### src/rtl/div_pkg.sv
// Shared definitions for the shift_and_subtract restoring divider:
// default width, FSM state type and the divide-by-zero quotient pattern.
package div_pkg;

    localparam int unsigned DEF_WIDTH = 8;

    localparam logic [1:0] ST_IDLE = 2'd0;
    localparam logic [1:0] ST_RUN  = 2'd1;
    localparam logic [1:0] ST_DONE = 2'd2;

    typedef enum logic [1:0] {
        IDLE = ST_IDLE,
        RUN  = ST_RUN,
        DONE = ST_DONE
    } state_t;

    // Wide enough for any supported WIDTH; users take the low WIDTH bits.
    localparam logic [63:0] QUOT_ALL_ONES = '1;

endpackage

### src/rtl/div_step.sv
// One combinational restoring-division step: shift in the next dividend bit,
// trial-subtract the divisor, keep or restore, and shift the quotient bit in.
module div_step
    import div_pkg::*;
#(
    parameter int unsigned WIDTH = DEF_WIDTH
) (
    input  logic [WIDTH-1:0] acc,
    input  logic [WIDTH-1:0] q,
    input  logic [WIDTH-1:0] divisor,
    output logic [WIDTH-1:0] acc_next,
    output logic [WIDTH-1:0] q_next
);

    logic [WIDTH:0]   shifted;
    logic [WIDTH+1:0] trial;
    logic             borrow;
    logic             trial_unused_msb;

    // The extra top bit of the subtraction is the borrow, i.e. the trial sign.
    always_comb begin
        shifted          = {acc, q[WIDTH-1]};
        trial            = {1'b0, shifted} - {2'b00, divisor};
        borrow           = trial[WIDTH+1];
        trial_unused_msb = trial[WIDTH];
        if (!borrow) begin
            acc_next = trial[WIDTH-1:0];
            q_next   = {q[WIDTH-2:0], 1'b1};
        end else begin
            acc_next = shifted[WIDTH-1:0];
            q_next   = {q[WIDTH-2:0], 1'b0};
        end
    end

endmodule

### src/rtl/shift_and_subtract.sv
// Multi-cycle restoring divider, one quotient bit per RUN cycle.
// Macro DIV_ZERO_CHECK_EN enables the divide-by-zero fast path and flag.
module shift_and_subtract
    import div_pkg::*;
#(
    parameter int unsigned WIDTH = DEF_WIDTH
) (
    input  logic             clk,
    input  logic             reset,
    input  logic             start,
    input  logic [WIDTH-1:0] dividend,
    input  logic [WIDTH-1:0] divisor,
    output logic             busy,
    output logic             done,
    output logic [WIDTH-1:0] quotient,
    output logic [WIDTH-1:0] remainder,
    output logic             div_by_zero
);

    localparam int unsigned   CW   = $clog2(WIDTH + 1);
    localparam logic [CW-1:0] LAST = CW'(WIDTH - 1);

    state_t           state;
    logic [WIDTH-1:0] acc;
    logic [WIDTH-1:0] q;
    logic [WIDTH-1:0] dvsr;
    logic [WIDTH-1:0] acc_next;
    logic [WIDTH-1:0] q_next;
    logic [CW-1:0]    count;

    div_step #(
        .WIDTH(WIDTH)
    ) u_step (
        .acc     (acc),
        .q       (q),
        .divisor (dvsr),
        .acc_next(acc_next),
        .q_next  (q_next)
    );

    assign busy = (state == RUN);
    assign done = (state == DONE);

    // Published results change only on the edge into DONE; working registers
    // acc/q are private so a new start never disturbs the held outputs.
    always_ff @(posedge clk or posedge reset) begin
        if (reset) begin
            state     <= IDLE;
            acc       <= '0;
            q         <= '0;
            dvsr      <= '0;
            count     <= '0;
            quotient  <= '0;
            remainder <= '0;
`ifdef DIV_ZERO_CHECK_EN
            div_by_zero <= 1'b0;
`endif
        end else begin
            case (state)
                IDLE: begin
                    if (start) begin
                        acc   <= '0;
                        q     <= dividend;
                        dvsr  <= divisor;
                        count <= '0;
`ifdef DIV_ZERO_CHECK_EN
                        if (divisor == '0) begin
                            state       <= DONE;
                            quotient    <= QUOT_ALL_ONES[WIDTH-1:0];
                            remainder   <= dividend;
                            div_by_zero <= 1'b1;
                        end else begin
                            state <= RUN;
                        end
`else
                        state <= RUN;
`endif
                    end
                end
                RUN: begin
                    acc   <= acc_next;
                    q     <= q_next;
                    count <= count + CW'(1);
                    if (count == LAST) begin
                        state     <= DONE;
                        quotient  <= q_next;
                        remainder <= acc_next;
`ifdef DIV_ZERO_CHECK_EN
                        div_by_zero <= 1'b0;
`endif
                    end
                end
                DONE: begin
                    state <= IDLE;
                end
                default: begin
                    state <= IDLE;
                end
            endcase
        end
    end

`ifndef DIV_ZERO_CHECK_EN
    assign div_by_zero = 1'b0;
`endif

endmodule
### config.mk
export PLATFORM = asap7
export DESIGN_NAME = shift_and_subtract
export DESIGN_NICKNAME = d
export VERILOG_FILES = /design/src/rtl/div_pkg.sv /design/src/rtl/div_step.sv /design/src/rtl/shift_and_subtract.sv
export SDC_FILE = /design/constraint.sdc
export NUM_CORES = 1
export LEC_CHECK = 0
export BUFFER_PORTS_ARGS = -buffer_cell BUFx2_ASAP7_75t_R
export CORE_MARGIN = 2.5
export CORE_UTILIZATION = 30
export CORNER = WC
export CTS_BUF_LIST = BUFx4_ASAP7_75t_R
export CTS_CLUSTER_SIZE = 12
export DETAILED_ROUTE_END_ITERATION = 8
export GPL_TIMING_DRIVEN = 0
export SYNTH_ARGS = -nofsm -noshare
export SYNTH_HDL_FRONTEND = slang
export SYNTH_SLANG_ARGS = --single-unit
### constraint.sdc
# times in ps, capacitances in fF
create_clock -name clk -period 1507 [get_ports clk]
set_input_delay 301.4 -clock clk [delete_from_list [all_inputs] [get_ports clk]]
set_output_delay 301.4 -clock clk [all_outputs]
set_load 1 [all_outputs]
Word level (Yosys, flattened, before mapping)
Cells that the tools add are included.
- $add $sub $neg: 2
- eq/ne operators: 5
- muxes and demuxes: 11
- reduce and logical (&&, ||, !) cells: 6
- operators with widths (kind ; number):
    $pmux 8 s2 ; 2
    $mux 8 ; 3
    $sub 9x8->10 ; 1
    $pmux 4 s2 ; 1
    $reduce_and 2->1 ; 4
    $add 4x1->4 const B ; 1
    $eq 4x3->1 const B ; 1
    $mux 2 ; 2
    $mux 4 ; 1
    $pmux 2 s2 ; 1
    $eq 2x1->1 const B ; 1
    $eq 2x2->1 const B ; 1
    $logic_not 2->1 ; 1
    $ne 2x1->1 const B ; 1
    $ne 2x2->1 const B ; 1
    $reduce_bool 2->1 ; 1
    $mux 1 ; 1
- register bits after elaboration: 46
- input bits: 19
- logic and storage cells: 31

Logic depth before layout (Yosys ltp)
- word-level depth: 3
- mapped depth: 10
- depth with buffers taken out: 9

Hierarchy
A second synthesis with hierarchy kept.
- cells, all modules: 312
- area total of the unflattened synthesis: 41.349 µm²
- modules (own cells, without submodules) (module ; times used ; cells an instance ; area each (µm²)):
    shift_and_subtract ; 1 ; 222 ; 31.362
    div_step ; 1 ; 90 ; 9.987

Least setup slack after synthesis
Ideal clock, no wire load.
- path type: reg-to-output
- start: register state[0]
- end: output busy
- data arrival time: 304.3 ps
- data required time: 1205.6 ps
- path slack: 901.3 ps
- stages on the path, launching flop included: 5
- path buffers: 1
- cells stage by stage: DFFASRHQNx1 -> INVx1 -> NAND2x1 -> INVx1 -> BUFx2
- cells in the longest elaborated chain, start to end: 1
- ends and longest elaborated chain (element ; RTL line ; source):
    start: declaration ; shift_and_subtract.sv:23 ; state_t state;
    start signal: assignment ; shift_and_subtract.sv:48 ; state <= IDLE;
    start signal: assignment ; shift_and_subtract.sv:76 ; state <= RUN;
    start signal: assignment ; shift_and_subtract.sv:85 ; state <= DONE;
    $eq 2x1->1 ; shift_and_subtract.sv:41 ; assign busy = (state == RUN);
    end: declaration ; shift_and_subtract.sv:13 ; output logic busy,
Every way passes these cells.

Final worst setup path
Same ends and word-level chain as after synthesis.

==> impl_metrics.ini <==
[synthesis]
ys_top_cells_by_area = DFFASRHQNx1_ASAP7_75t_R (45%), OA21x2_ASAP7_75t_R (6.9%), NAND2x1_ASAP7_75t_R (5.7%), AO21x1_ASAP7_75t_R (5.0%), INVx1_ASAP7_75t_R (3.6%)
synthMostInstantiatedCell = DFFASRHQNx1_ASAP7_75t_R
post_synth_most_frequent_cells = DFFASRHQNx1_ASAP7_75t_R (46), INVx1_ASAP7_75t_R (32), OA21x2_ASAP7_75t_R (26)
area_of_the_mapped_netlist_um2 = 38.4
synth_simple_gate_area_share_pct = 13.3
async_flop_share_pct = 100
largest_family_of_logic_cells_by_synthesized_area = compound AO/OA/AOI/OAI gates
adder_and_majority_cell_fraction_of_the_synthesized_area_pct = 1.56
synth.distinct_cells = 37
synth_largest_type_area_fraction_pct = 45.5
synth-compound-area-share_pct = 26.5
postSynthCellCount = 266
xor_xnor_share_of_the_synthesized_area_pct = 3.84
yosys_most_used_dff = DFFASRHQNx1_ASAP7_75t_R
synth_sequential_area_ratio_pct = 45.5
synth_top_area_cell = DFFASRHQNx1_ASAP7_75t_R
flip_flop_and_latch_count_after_synthesis = 46
ys.warnings.count = 1
syn-mean-instance-area_um2 = 0.144

[floorplan]
die_x_um = 16.3
floorplan.die.height_um = 16.3
ios = 38
floorplan.initialDensity_pct = 30.9
design.die.area_um2 = 266
std_cell_rows = 41
placeable_core_area_um2 = 124

[route]
drcViolationCount = 0
viasPerCell = 6.15
dr_wl_m4_um = 89
initialDrtViolationCount = 72
wl_um = 823
detail_route.first_pass.iterations = 3
postRouteAntennaNets = 0
post_drt_wl_per_cell_um = 1.87
wirelength_m2_um = 327
routed-via-count = 2701
wl_m3_um = 371

[pwr]
total_leakage_power_nw = 417
ir_worst_vdd_mv = 1.36
final_total_pwr_mw = 0.204
power_density_over_the_cells_nw_per_um2 = 4390

[sta]
clock.fmax_mhz = 1220
max_slew_margin_pct = 57.2
fin_setup_tns_ps = 0
final.period_utilization_pct = 54.2
rsz0062_at_grt = no
finalCriticalPeriod_ps = 817
timing_worst_slew_pin_value_ps = 137
final_max_slew_viol_count = 0
final-hold-violation-count = 0
maximum_clock_skew_at_final_layout_ps = 6.68
final-setup-viol-count = 0

[clocking]
hold_buffers = 0
clk-insertion-delay-late_ps = 85
post_cts_resize_count = 0
cts_root_buffer = BUFx4_ASAP7_75t_R
post-cts-setup-buffer-count = 0
ctsHtreeMaxLevel = 2
tritoncts_clock_tree = built
clock_sink_count = 46
cts_max_path_buffers = 2
cts_inserted_buffers = 5
clk_pin_slew_ps = 44

[setup_path]
worstSetupPathType = reg2out
crit_path_cell_trace = INVx1 -> NAND2x1 -> INVx1 -> BUFx2 -> BUFx2
cp_top_family = buffers and inverters
crit_path_top_delay_cell = DFFASRHQNx1_ASAP7_75t_R
setup.worst_path.start_class = flip-flop
worst_setup_path_end_kind = primary output
worstPathBufferInverterCount = 4
worst-endpoint-required_ps = 1206
arrival_ps = 515
worstPathMaxFanout = 10
timing.critical_path.slowest_cell_delay_ps = 100

[outcome]
run_status = finished, final reports clean

[grt]
gr-usage-all-layers_pct = 3.78
global_route_wire_length_before_repair_mm = 1.30
grt_remaining_overflow = 0
first_global_vias = 2432
grt_start_max_net_pins = 17

[cells_and_area]
area_taken_by_flip_flops_and_latches_um2 = 17.4
postLayoutCoreUtil_pct = 37.5
final_stage_net_count = 376
multiInputGateArea_um2 = 17.3
fraction_of_layout_cells_with_a_size_suffix_above_1_pct = 37.5
antenna_diodes = 0
fillCellCount = 635
syn_to_final_growth_pct = 21.5

[place]
io_buffers = 36
place.detailed.hpwl_um = 650
place_congestion = 0.517

[min_path]
min_path_type = reg2reg

[run]
cap_viol_max_count = 0
==> cell usage in the layout (no fill, tap or decap), drive strengths merged <==
cell type	Yosys	routed
BUF	20	63
DFFASRHQN	46	46
TIEHI	1	46
INV	37	40
OA21	26	26
NAND2	25	25
AO21	22	22
OA211	12	12
OR3	10	10
AND2	8	8
XNOR2	8	8
AOI21	6	6
AO32	6	6
AND3	6	6
OAI21	5	5
AOI22	5	5
AO22	4	4
OR2	4	4
MAJ	3	3
OAI22	2	2
AO221	2	2
NOR2	2	2
XOR2	1	1
AND4	1	1
AO31	1	1
OA22	1	1
FA	1	1
TIELO	1	1
==> worst paths after layout <==
path                          start          end  cells after the start  slack [ps]
min in group asynchronous     reset  quotient[2]                      2         235
hold reg to reg                q[3]         q[3]                      1          92
hold / removal                 q[3]         q[3]                      1          92
setup / recovery           state[0]         busy                      5         690
max in group asynchronous     reset       acc[1]                      3        1163
setup reg to reg               q[7]       acc[4]                      9         977
==> worst reg2reg max path, stage by stage (launching register included) <==
cell and delay, ps:
DFFASRHQNx1_ASAP7_75t_R 125, AND2x2_ASAP7_75t_R 53, FAx1_ASAP7_75t_R 43, AO21x1_ASAP7_75t_R 44, AO21x1_ASAP7_75t_R 31, XNOR2x2_ASAP7_75t_R 53, OA211x2_ASAP7_75t_R 59, XNOR2x1_ASAP7_75t_R 24
AO32x1_ASAP7_75t_R 43, BUFx2_ASAP7_75t_R 29
==> sequential cells by signal (all words and copies together), names as in the netlist <==
register   count
dvsr           8
q              8
state          2
remainder      8
acc            8
count          4
quotient       8
==> metal layers <==
metal  track usage (%)  vias up  part of all wire [%]
M1                   -     1021                     -
M5                1.21        0                   4.1
M3                6.96      128                    45
M7                   0        -                     0
M2                8.45     1525                    40
M6                   0        0                     0
M4                1.92       27                    11
==> final cells by class <==
class,count,share of cell area [%]
Buffer,20,3.78
Clock buffer,5,1.09
Clock inverter,3,0.657
Inverter,37,3.75
Multi-Input combinational cell,161,37.2
Sequential cell,46,37.4
Tap cell,82,5.13
Tie cell,47,4.41
Timing Repair Buffer,38,6.57
==> through the flow <==
step	instance area, µm²	worst slack (ps)	hold WS (ps)	instances
after global placement	45.3	802	92.4	429
after CTS	46.6	696	93.7	439
after floorplan	40.3	901	88.0	311
after global routing	46.6	670	97.6	439
after detailed placement	45.8	798	92.8	431
final	46.6	690	92.2	439
==> cells by family after synthesis <==
| kind of cell | Yosys count |
|---|---|
| and+or+nand+nor | 56 |
| DFF | 46 |
| adders and majority gates | 4 |
| xor gates and xnor gates | 9 |
| buffers and inverters | 57 |
| other | 2 |
| AOI/OAI and AO/OA | 92 |
==> power breakdown <==
group,switching [mW],internal (mW)
clock,0.0102,0.00576
combinational,0.0568,0.0688
sequential,0.0124,0.0501
Note: power is estimated with default switching activity, not from simulation.
